--- src/rtl/vga_pkg.sv ---
// Shared types and elaboration helpers for the VGA frame reader.
package vga_pkg;

  typedef enum logic [1:0] {
    IDLE,
    FETCH,
    DRAIN
  } fr_state_t;

  function automatic int frame_pixels(input int h_display, input int v_display);
    return h_display * v_display;
  endfunction

  // The frame_start flag sits directly above the colour bits.
  function automatic int frame_start_bit(input int rgb_size);
    return rgb_size;
  endfunction

endpackage

--- src/rtl/vga_frame_reader_fifo.sv ---
// Show-ahead synchronous FIFO holding returned framebuffer pixels.
module vga_frame_reader_fifo #(
  parameter int WIDTH = 12,
  parameter int DEPTH = 4
) (
  input  logic                         sys_clk,
  input  logic                         sys_rst,
  input  logic                         push,
  input  logic [WIDTH-1:0]             push_data,
  input  logic                         pop,
  output logic [WIDTH-1:0]             head,
  output logic [$clog2(DEPTH+1)-1:0]   count,
  output logic                         empty,
  output logic                         full
);

  localparam int PW = $clog2(DEPTH);
  localparam int CW = $clog2(DEPTH + 1);

  logic [WIDTH-1:0] mem [DEPTH];
  logic [PW-1:0]    wr_ptr;
  logic [PW-1:0]    rd_ptr;
  logic             do_push;
  logic             do_pop;

  assign do_push = push && !full;
  assign do_pop  = pop && !empty;

  // NOTE: storage is not reset; count/empty guarantee stale entries are never presented.
  always_ff @(posedge sys_clk) begin
    if (do_push) mem[wr_ptr] <= push_data;
  end

  always_ff @(posedge sys_clk) begin
    if (sys_rst) begin
      wr_ptr <= '0;
      rd_ptr <= '0;
      count  <= '0;
    end else begin
      if (do_push) wr_ptr <= wr_ptr + PW'(1);
      if (do_pop)  rd_ptr <= rd_ptr + PW'(1);
      case ({do_push, do_pop})
        2'b10:   count <= count + CW'(1);
        2'b01:   count <= count - CW'(1);
        default: count <= count;
      endcase
    end
  end

  assign head  = mem[rd_ptr];
  assign empty = (count == '0);
  assign full  = (count == CW'(DEPTH));

endmodule

--- src/rtl/vga_frame_reader.sv ---
// Frame-fetch controller: linear framebuffer reads into the line buffer source port.
// Optional double-buffer mode: define VGA_FRAME_READER_DBUF_EN.
module vga_frame_reader
  import vga_pkg::*;
#(
  parameter int RGB_SIZE  = 12,
  parameter int H_DISPLAY = 640,
  parameter int V_DISPLAY = 480,
  parameter int AW        = 19,
  parameter int DEPTH     = 4
) (
  input  logic                sys_clk,
  input  logic                sys_rst,
  input  logic                enable,
  input  logic [AW-1:0]       fb_base,
`ifdef VGA_FRAME_READER_DBUF_EN
  input  logic [AW-1:0]       fb_base_alt,
  input  logic                swap_req,
  output logic                fb_sel,
`endif
  output logic                mem_req,
  output logic [AW-1:0]       mem_addr,
  input  logic                mem_gnt,
  input  logic [RGB_SIZE-1:0] mem_rdata,
  input  logic                mem_rvld,
  output logic [RGB_SIZE:0]   line_buffer_data,
  output logic                line_buffer_vld,
  input  logic                line_buffer_rdy,
  output logic                busy,
  output logic                frame_done
);

  localparam int TOTAL = frame_pixels(H_DISPLAY, V_DISPLAY);
  localparam int CW    = $clog2(TOTAL + 1);
  localparam int OW    = $clog2(DEPTH + 1);
  localparam int SB    = frame_start_bit(RGB_SIZE);

  localparam logic [CW-1:0] TOTAL_C = CW'(TOTAL);
  localparam logic [CW-1:0] LAST_C  = CW'(TOTAL - 1);

  fr_state_t           state;
  logic [AW-1:0]       addr;
  logic [CW-1:0]       issue_cnt;
  logic [CW-1:0]       pix_cnt;
  logic [OW-1:0]       outstanding;
  logic [OW-1:0]       fifo_count;
  logic [RGB_SIZE-1:0] fifo_head;
  logic                fifo_empty;
  logic                fifo_full;
  logic                credit_ok;
  logic                start;
  logic                grant;
  logic                push;
  logic                pop;
  logic [AW-1:0]       start_base;

  // Credits cover both in-flight reads and buffered words, so the FIFO can never overflow.
  assign credit_ok = ({1'b0, outstanding} + {1'b0, fifo_count}) < (OW + 1)'(DEPTH);
  assign start     = (state == IDLE) && enable;
  assign mem_req   = (state == FETCH) && (issue_cnt < TOTAL_C) && credit_ok;
  assign mem_addr  = addr;
  assign grant     = mem_req && mem_gnt;
  assign push      = mem_rvld && (outstanding != '0) && !fifo_full;
  assign pop       = line_buffer_vld && line_buffer_rdy;

  assign line_buffer_vld = !fifo_empty;

  always_comb begin
    line_buffer_data = '0;
    if (!fifo_empty) begin
      line_buffer_data[SB]         = (pix_cnt == '0);
      line_buffer_data[SB-1:0]     = fifo_head;
    end
  end

`ifdef VGA_FRAME_READER_DBUF_EN
  logic swap_pending;
  logic next_sel;

  assign next_sel   = fb_sel ^ swap_pending;
  assign start_base = next_sel ? fb_base_alt : fb_base;

  // A swap request in the start cycle stays pending for the following frame.
  always_ff @(posedge sys_clk) begin
    if (sys_rst) begin
      fb_sel       <= 1'b0;
      swap_pending <= 1'b0;
    end else begin
      if (start) fb_sel <= next_sel;
      if (swap_req)   swap_pending <= 1'b1;
      else if (start) swap_pending <= 1'b0;
    end
  end
`else
  assign start_base = fb_base;
`endif

  always_ff @(posedge sys_clk) begin
    if (sys_rst) begin
      state      <= IDLE;
      addr       <= '0;
      issue_cnt  <= '0;
      busy       <= 1'b0;
      frame_done <= 1'b0;
    end else begin
      frame_done <= 1'b0;
      case (state)
        IDLE: begin
          if (enable) begin
            addr      <= start_base;
            issue_cnt <= '0;
            busy      <= 1'b1;
            state     <= FETCH;
          end
        end
        FETCH: begin
          if (grant) begin
            addr      <= addr + AW'(1);
            issue_cnt <= issue_cnt + CW'(1);
            if (issue_cnt == LAST_C) state <= DRAIN;
          end
        end
        DRAIN: begin
          if (pop && (pix_cnt == LAST_C)) begin
            frame_done <= 1'b1;
            busy       <= 1'b0;
            state      <= IDLE;
          end
        end
        default: state <= IDLE;
      endcase
    end
  end

  always_ff @(posedge sys_clk) begin
    if (sys_rst) begin
      pix_cnt     <= '0;
      outstanding <= '0;
    end else begin
      if (start)    pix_cnt <= '0;
      else if (pop) pix_cnt <= pix_cnt + CW'(1);
      case ({grant, push})
        2'b10:   outstanding <= outstanding + OW'(1);
        2'b01:   outstanding <= outstanding - OW'(1);
        default: outstanding <= outstanding;
      endcase
    end
  end

  vga_frame_reader_fifo #(
    .WIDTH (RGB_SIZE),
    .DEPTH (DEPTH)
  ) u_fifo (
    .sys_clk   (sys_clk),
    .sys_rst   (sys_rst),
    .push      (push),
    .push_data (mem_rdata),
    .pop       (pop),
    .head      (fifo_head),
    .count     (fifo_count),
    .empty     (fifo_empty),
    .full      (fifo_full)
  );

endmodule

--- config.mk ---
export PLATFORM = ihp-sg13g2
export DESIGN_NAME = vga_frame_reader
export DESIGN_NICKNAME = d
export VERILOG_FILES = /design/src/rtl/vga_pkg.sv /design/src/rtl/vga_frame_reader_fifo.sv /design/src/rtl/vga_frame_reader.sv
export SDC_FILE = /design/constraint.sdc
export NUM_CORES = 1
export LEC_CHECK = 0
export ABC_AREA = 0
export BUFFER_PORTS_ARGS = -buffer_cell sg13g2_buf_2
export CORE_MARGIN = 22
export CORE_UTILIZATION = 64
export DETAILED_ROUTE_END_ITERATION = 6
export GPL_TIMING_DRIVEN = 0
export PLACE_DENSITY = 0.88
export SLEW_MARGIN = 30
export SYNTH_ARGS = -nofsm -noshare
export SYNTH_HDL_FRONTEND = slang
export SYNTH_HIERARCHICAL = 1
export SYNTH_SLANG_ARGS = --single-unit
--- constraint.sdc ---
create_clock -name sys_clk -period 4.5 [get_ports sys_clk]
set_input_delay 0.675 -clock sys_clk [delete_from_list [all_inputs] [get_ports sys_clk]]
set_output_delay 0.675 -clock sys_clk [all_outputs]
set_load 0.01 [all_outputs]
==> results of run 1 <==
[through the flow]
step	setup slack (ps)	total power [W]	std cells	hold slack, ps
finish	2029	0.003018	952	318.1
global route	1899	0.003117	952	326.4
CTS	2010	0.003014	952	322.0
detailed placement	2153	0.002162	896	309.4
global placement	2310	0.002123	860	307.6
floorplan	2609	0.002037	788	281.7
[cells by family (layout without fill, tap and decap cells)]
logic type | after synthesis | count (layout) | share of synthesized area, %
buffers and inverters | 79 | 243 | 5.819
and+or+nand+nor | 259 | 259 | 20.10
AOI/OAI and AO/OA | 110 | 110 | 9.397
DFF | 121 | 121 | 48.50
xor gates and xnor gates | 17 | 17 | 2.019
muxes | 81 | 81 | 14.04
other | 2 | 121 | 0.1188
[cells in the final DEF, fill, tap and decap left out, types with 2 or more instances in the layout]
cell	count
a21o_1	8
a21oi_1	30
a221oi_1	21
and2_1	26
and3_1	6
and4_1	9
buf_1	63
buf_2	85
buf_4	41
buf_8	20
dfrbpq_1	121
inv_1	33
mux2_1	65
mux2_2	4
mux4_1	12
nand2_1	43
nand2_2	2
nand2b_1	9
nand3_1	26
nand3b_1	4
nand4_1	15
nor2_1	50
nor2b_1	25
nor3_1	10
nor3_2	4
nor4_1	11
nor4_2	3
o21ai_1	49
or2_1	2
or3_1	3
or4_1	8
tiehi	121
xnor2_1	11
xor2_1	6
[metal layers]
metal	GRT usage [%]	share of wire, %	vias to the layer above
Metal4	0.05430	5.1	10
Metal2	28.93	56	2700
Metal5	0	0.26	-
Metal1	-	-	2933
Metal3	14.18	38	287
[power by group]
| part | total [W] | internal (W) | switching, W |
|---|---|---|---|
| clock | 0.000857 | 0.000532 | 0.000325 |
| combinational | 0.000431 | 0.000244 | 0.000188 |
| sequential | 0.00173 | 0.00167 | 0.0000629 |
| total | 0.00302 | 0.00244 | 0.000576 |
[cell type report]
type,instances,share of cell area [%]
buffer,53,3.825
multi-input combinational,467,37.39
sequential,121,39.80
tie,121,5.896
timing repair buffer,108,6.140
inverter,26,0.9502
clock buffer,49,5.750
clock inverter,7,0.2558
[registers in the layout, indices dropped and copies added, names as in the netlist, named ones only]
register       count
mem_addr          19
u_fifo/wr_ptr      2
frame_done         1
state              2
busy               1
outstanding        3
u_fifo/rd_ptr      2
u_fifo/mem        48
issue_cnt         19
u_fifo/count       3
pix_cnt           19
[final timing paths]
path         slack [ps]               end
max                2030   line_buffer_vld
min                 320  u_fifo/mem[1][6]
max reg2reg        2200  u_fifo/mem[1][3]
min reg2reg         320  u_fifo/mem[1][6]
==> flow_summary.toml, run 1 <==
[global_route]
grt_pass1_vias = 5925
grt_pass1_wl_um = 40090
track_usage_pct = 10.35
overflow = 0
grt_max_degree = 17
antenna_found_initial = 0

[worst_setup_path]
crit_start = "u_fifo/count[0]"
crit_path_top_delay_cell = "nor3_1"
cp.depth = 8
reg2reg_from = "u_fifo/count[0]"
required_ps = 3830
critPathMaxStageDelay_ps = 270
start_kind = "flip-flop"
arrival_ps = 1800
critPathMaxFanout = 8
worst-path-buf-inv = 7
cp_common_cell = "buf_1"
path_delay_family = "buffers and inverters"
crit_type = "flip-flop to output port"
worstPathCellList = "buf_16 -> buf_1 -> nor3_1 -> buf_8 -> buf_1 -> buf_1 -> inv_1 -> buf_2"
cp-end-kind = "output port"
r2r_cells = 12

[timing]
post-route-period-util_pct = 54.91
period_needed_ps = 2471
setup_tns_ps = 0
final_hold_viol_count = 0
slew_headroom_pct = 81.60
drv_fanout = 1
rsz0062_at_grt = "false"
setup_viol = 0
slew_violations = 0
fmax_mhz = 404.7
worstMarginPinSlew_ps = 461.5
fin_skew_ps = 7.174

[logic_synthesis]
netlist_instances = 669
synth_top_area_share_pct = 48.50
yosysTopAreaCell = "dfrbpq_1"
yosysWarnings = 4
yosysUniqueCellTypes = 40
synth-seq-cells = 121
synth_ff_type = "dfrbpq_1"
synthTopCellsByArea = "dfrbpq_1, mux2_1, mux4_1"
avgSynthCellArea_um2 = 18.27
synth_commonest_cells = "dfrbpq_1, mux2_1, nor2_1, o21ai_1, nand2_1"
synth-seq-area-share_pct = 48.50
synth.cell_area_um2 = 12220
synth.most_common_cell = "dfrbpq_1"

[floorplan]
core_area_um2 = 18750
die-height_um = 182.2
die_area_um2 = 33190
start_util_pct = 65.20
taps = 0
rows = 36
io_pins = 73
die_w_um = 182.2

[clocking]
htreeDepth = 5
cts.sinks = 121
cts_tree = "done"
worstSkewPairLatency_ps = 430
clock_path_buffers = 3
cts_resized = 0
cts_setup_buffers = 0
cts.clk_slew.worst_paths_ps = 40
hold_buffers = 0
clockRootBuffer = "buf_4"
cts_buffers = 49

[finish]
nFillCells = 725
design_area_um2 = 14890
nNetsFinal = 984
seqCellArea_um2 = 5928
fin_util_pct = 79.45
multi_input_area_um2 = 5568
diodes = 0
final_layout_size_suffix_gt1_share_pct = 17.23
syn2layout_area_growth_pct = 21.87

[placement]
place_congestion = 0.4988
dp_hpwl_um = 19080
numPortBuffers = 72
dpl_cell_area_um2 = 14000

[hold_path]
hp-start = "u_fifo/mem[1][6]"
hold_class = "flip-flop to flip-flop"
hold_depth = 1

[flow_run]
max-cap-violations = 0

[drt]
drtAntennaViolNets = 0
viasPerCell = 6.229
num_vias = 5930
wl_metal3_um = 9706
drtIter0Drc = 495
drc = 0
wl_metal4_um = 1302
routedWlPerCell_um = 26.67
dr.pass1.iters = 5
wl_metal2_um = 14310
finalWirelength_um = 25390

[power_and_ir_drop]
p_leak_nw = 340.3
power_density_nw_per_um2 = 202.6
peakVddDrop_v = 0.001770

[outcome]
violations = "fanout limit"
status = "finished, violations left"
Power figures use the tool's default switching activity.
==> inputs of run 2 (changes only) <==
--- a/config.mk
+++ b/config.mk
@@ -8,10 +8,10 @@
 export ABC_AREA = 0
 export BUFFER_PORTS_ARGS = -buffer_cell sg13g2_buf_2
 export CORE_MARGIN = 22
-export CORE_UTILIZATION = 64
+export CORE_UTILIZATION = 54
 export DETAILED_ROUTE_END_ITERATION = 6
 export GPL_TIMING_DRIVEN = 0
-export PLACE_DENSITY = 0.88
+export PLACE_DENSITY = 0.79
 export SLEW_MARGIN = 30
 export SYNTH_ARGS = -nofsm -noshare
 export SYNTH_HDL_FRONTEND = slang
==> constraint.sdc (replaced) <==
create_clock -name sys_clk -period 2 [get_ports sys_clk]
set_input_delay 0.3 -clock sys_clk [delete_from_list [all_inputs] [get_ports sys_clk]]
set_output_delay 0.3 -clock sys_clk [all_outputs]
set_load 0.01 [all_outputs]
==> flow_summary.toml, run 2 (synthesized netlist as in run 1, its figures left out) <==
[outcome]
status = "finished, violations left"
violations = "fanout limit"

[timing]
slew_violations = 0
slew_headroom_pct = 82.99
final_hold_viol_count = 0
fmax_mhz = 522.6
setup_ws_ps = 86.64
rsz0062_at_grt = "false"
drv_fanout = 1
fin_skew_ps = 10.96
setup_viol = 0
worstMarginPinSlew_ps = 426.5
post-route-period-util_pct = 95.67
period_needed_ps = 1913
setup_tns_ps = 0

[worst_setup_path]
critPathMaxFanout = 8
crit_type = "flip-flop to flip-flop"
arrival_ps = 2160
r2r-end = "u_fifo/mem[2][3]"
start_kind = "flip-flop"
cp-end-kind = "flip-flop"
required_ps = 2250
reg2reg_from = "u_fifo/count[0]"
rrSetupSlack_ps = 90
r2r_cells = 11
crit_start = "u_fifo/count[0]"

[placement]
place_congestion = 0.5043
pre_cts_ws_ps = -212.0
dp_hpwl_um = 19110
numPortBuffers = 72

[finish]
fin_util_pct = 70.44
largest_reg_flops = 48
final_cell_mix = "dfrbpq_1, tiehi, buf_2"
final_layout_size_suffix_gt1_share_pct = 18.12
syn2layout_area_growth_pct = 27.66
regMostFlops = "u_fifo/mem"
diodes = 0
nNetsFinal = 987

[flow_run]
max-cap-violations = 0

[power_and_ir_drop]
p_leak_nw = 525.9
peakVddDrop_v = 0.008600
power.total_w = 0.008208
power_density_nw_per_um2 = 526.1

[floorplan]
core_area_um2 = 22150
die_w_um = 194.4
rows = 39
die_area_um2 = 37810
io_pins = 73
die-height_um = 194.4
start_util_pct = 55.18
taps = 0

[global_route]
use_metal2_pct = 23.83
metal3_usage_pct = 13.05
antenna_found_initial = 0
grt_max_degree = 17
grt_pass1_vias = 5799
use_metal4_pct = 0.03496
track_usage_pct = 8.912
grt_pass1_wl_um = 39680
overflow = 0
gr-max-usage-layer = "Metal2"

[clocking]
htreeDepth = 5
cts.sinks = 121
cts_tree = "done"
hold_buffers = 0
cts_buffers = 49
worstSkewPairLatency_ps = 370
cts.clk_slew.worst_paths_ps = 20
clock_path_buffers = 3
clockRootBuffer = "buf_8"

[drt]
drtIter0Drc = 421
finalWirelength_um = 25590
drc = 0
drtAntennaViolNets = 0
routedWlPerCell_um = 26.79
viasPerCell = 6.179
wl_metal3_um = 10350
wl_metal4_um = 1305
wl_metal2_um = 13890
num_vias = 5901
dr.pass1.iters = 5

[hold_path]
hold_end = "u_fifo/count[2]"
hold_depth = 2
hp-start = "sys_rst"
hold_class = "primary input to flip-flop"
run 2: cell types whose count changed in the layout (fill, tap and decap cells not counted):
cell,before,now
buf_4,41,10
buf_8,20,37
buf_16,1,17
buf_2,85,90
buf_1,63,59
nor3_1,10,8
nor3_2,4,6
run 2: worst max path at each step:
| stage | endpoint | slack (ps) | cells past startpoint |
|---|---|---|---|
| after floorplan | u_fifo/mem[1][10] | 390 | 9 |
| after global placement | u_fifo/mem[1][10] | 130 | 9 |
| after detailed placement | u_fifo/mem[1][6] | -210 | 12 |
| after CTS | u_fifo/mem[1][7] | 40 | 12 |
| after global routing | u_fifo/mem[2][3] | 4 | 11 |
| final | u_fifo/mem[2][3] | 90 | 11 |
run 2: layout make-up:
class | count | area [µm²]
timing repair buffer | 111 | 959.8
fill | 982 | 6546
clock inverter | 7 | 38.10
clock buffer | 49 | 1504
tie | 121 | 878.2
buffer | 53 | 569.7
sequential | 121 | 5928
inverter | 26 | 141.5
multi-input combinational | 467 | 5583
run 2: critical path: stages (launching register included):
cell	delay, ps
dfrbpq_1	230
buf_16	100
buf_1	150
nand2b_2	140
nor2_1	70
nor3_2	130
buf_4	150
o21ai_1	130
nor3_2	190
buf_8	130
buf_2	180
mux2_1	210
run 2: metrics by stage:
step,cell area (µm²),hold WS (ps),instances
finish,15600,90.85,955
global route,15600,81.29,955
CTS,15570,86.59,952
detailed placement,14000,309.4,896
global placement,13740,305.2,860
floorplan,13090,281.7,788
run 2: metal layers:
| layer | share of wire (%) | vias up |
|---|---|---|
| Metal1 | - | 2950 |
| Metal2 | 54 | 2675 |
| Metal3 | 40 | 268 |
| Metal4 | 5.1 | 8 |
| Metal5 | 0.16 | - |
run 2: where the power goes:
| group | total, W | internal (W) | switching, W |
|---|---|---|---|
| Clock | 0.00331 | 0.00238 | 0.000933 |
| Sequential | 0.00390 | 0.00376 | 0.000143 |
| Combinational | 0.000996 | 0.000564 | 0.000432 |
run 2: repair_timing:
action	4_1_cts	5_1_grt
resized for setup	8	3
pin swaps	0	2
setup buffers	0	3
setup endpoints to repair	44	39
==> inputs of run 3 (changes only) <==
--- a/config.mk
+++ b/config.mk
@@ -11,7 +11,8 @@
 export CORE_UTILIZATION = 54
 export DETAILED_ROUTE_END_ITERATION = 6
 export GPL_TIMING_DRIVEN = 0
-export PLACE_DENSITY = 0.79
+export MAX_ROUTING_LAYER = Metal4
+export PLACE_DENSITY = 0.83
 export SLEW_MARGIN = 30
 export SYNTH_ARGS = -nofsm -noshare
 export SYNTH_HDL_FRONTEND = slang
==> flow_summary.toml, run 3 (synthesized netlist as in run 1, its figures left out) <==
[drt]
finalWirelength_um = 25340
routedWlPerCell_um = 26.47
drtAntennaViolNets = 0
dr.pass1.iters = 5
num_vias = 5764
drc = 0
drtIter0Drc = 429
viasPerCell = 6.023

[global_route]
track_usage_pct = 12.41
overflow = 0
grt_pass1_vias = 5931
grt_max_degree = 17
antenna_found_initial = 0
grt_pass1_wl_um = 39840

[power_and_ir_drop]
seqPwrFrac_pct = 47.5
switching_power_w = 0.001521
p_sw_share_pct = 18.50
comb_power_share_pct = 12.2
power_density_nw_per_um2 = 526.1
peakVddDrop_v = 0.01322
clock_power_share_pct = 40.4
p_leak_nw = 524.9
power.internal_w = 0.006701

[clocking]
clock_path_buffers = 3
cts_buffers = 49
htreeDepth = 5
worstSkewPairLatency_ps = 360
cts.clk_slew.worst_paths_ps = 20
clockRootBuffer = "buf_8"
cts_tree = "done"
cts.sinks = 121

[worst_setup_path]
reg2reg_from = "u_fifo/count[0]"
required_ps = 2240
r2r_cells = 11
critPathMaxStageDelay_ps = 230
arrival_ps = 2160
crit_path_top_delay_cell = "dfrbpq_1"
cp-end-kind = "flip-flop"
crit_type = "flip-flop to flip-flop"
worstPathCellList = "buf_16 -> buf_1 -> nand2b_2 -> nor2_1 -> nor3_2 -> buf_2 -> o21ai_1 -> nor3_2 -> buf_8 -> buf_2 -> mux2_1"
crit_start = "u_fifo/count[0]"
start_kind = "flip-flop"
critPathMaxFanout = 8
rrSetupSlack_ps = 80

[placement]
placed_cells_incl_taps = 896
numPortBuffers = 72
place_congestion = 0.6027
dp_hpwl_um = 17610
pre_cts_ws_ps = -180.5

[hold_path]
hold_depth = 2
hold_class = "primary input to flip-flop"
hp-start = "sys_rst"

[finish]
final_cell_count_no_fill = 957
diodes = 0
final_cell_mix = "dfrbpq_1, tiehi, buf_2"
regMostFlops = "u_fifo/mem"
syn2layout_area_growth_pct = 27.88
fin_util_pct = 70.57
largest_reg_flops = 48
nNetsFinal = 989
final_layout_size_suffix_gt1_share_pct = 18.50

[timing]
period_needed_ps = 1915
drv_fanout = 1
fmax_mhz = 522.1
worstMarginPinSlew_ps = 431.5
slew_headroom_pct = 82.79
setup_ws_ps = 84.54
setup_viol = 0
post-route-period-util_pct = 95.77
slew_violations = 0
rsz0062_at_grt = "false"
fin_skew_ps = 10.40
hold_ws_ps = 90.05
final_hold_viol_count = 0

[floorplan]
die_area_um2 = 37810
die-height_um = 194.4
start_util_pct = 55.18
die_w_um = 194.4
core_area_um2 = 22150
rows = 39
taps = 0
io_pins = 73

[flow_run]
max-cap-violations = 0

[outcome]
violations = "fanout limit"
status = "finished, violations left"
## run 3: cell count changes in the layout (fill, tap and decap cells not counted)
cell and delta:
a21oi_1 -1, a21oi_2 +1, and2_1 -1, and2_2 +1, buf_1 +1, buf_2 +1
nand2_1 -1, nand2_2 +1
## run 3: worst paths after layout
kind	end
worst max-delay path	u_fifo/mem[2][5]
worst max register to register	u_fifo/mem[2][5]
worst min register to register	u_fifo/mem[0][7]
worst min-delay path	u_fifo/count[2]
## run 3: metrics by stage
| step | total power (W) | TNS, ps | cell area, µm² |
|---|---|---|---|
| 2_1_floorplan | 0.004584 | 0 | 13090 |
| 3_3_place_gp | 0.004792 | 0 | 13740 |
| 3_5_place_dp | 0.004846 | -3865 | 14000 |
| 4_1_cts | 0.008216 | 0 | 15570 |
| 5_1_grt | 0.008466 | 0 | 15630 |
| 6_report | 0.008222 | 0 | 15630 |
## run 3: metal layers
| metal | global-route usage, % | wire length [µm] | vias to the layer above |
|---|---|---|---|
| Metal4 | 0.6292 | 1131 | 0 |
| Metal3 | 12.98 | 10170 | 178 |
| Metal1 | - | - | 2942 |
| Metal2 | 23.46 | 14030 | 2644 |
| Metal5 | - | 0 | - |
## run 3: timing repair
item,in CTS,in global routing
setup endpoints to repair,44,39
hold buffers,0,0
pin swaps,0,2
setup buffers,0,5
gates resized for setup,9,6
## run 3: area by class of cell
type	count	area, µm²
fill	968	6519
sequential	121	5928
multi-input combinational	467	5594
clock buffer	49	1504
timing repair buffer	113	976.1
tie	121	878.2
buffer	53	569.7
inverter	26	141.5
clock inverter	7	38.10
## run 3: power groups by stage
stage | sequential, W | clock (W) | combinational (W)
2_1_floorplan | 0.00388 | 0 | 0.000707
3_3_place_gp | 0.00390 | 0 | 0.000890
3_5_place_dp | 0.00391 | 0 | 0.000933
4_1_cts | 0.00390 | 0.00334 | 0.000973
5_1_grt | 0.00393 | 0.00346 | 0.00107
6_report | 0.00390 | 0.00332 | 0.00100
## run 3: worst max-delay path: cells and delay by family (launching register included)
| family | cells | cell delay (ps) |
|---|---|---|
| simple gates | 4 | 520 |
| compound gates | 1 | 140 |
| buf+inv | 5 | 690 |
| flops | 1 | 230 |
| mux | 1 | 200 |
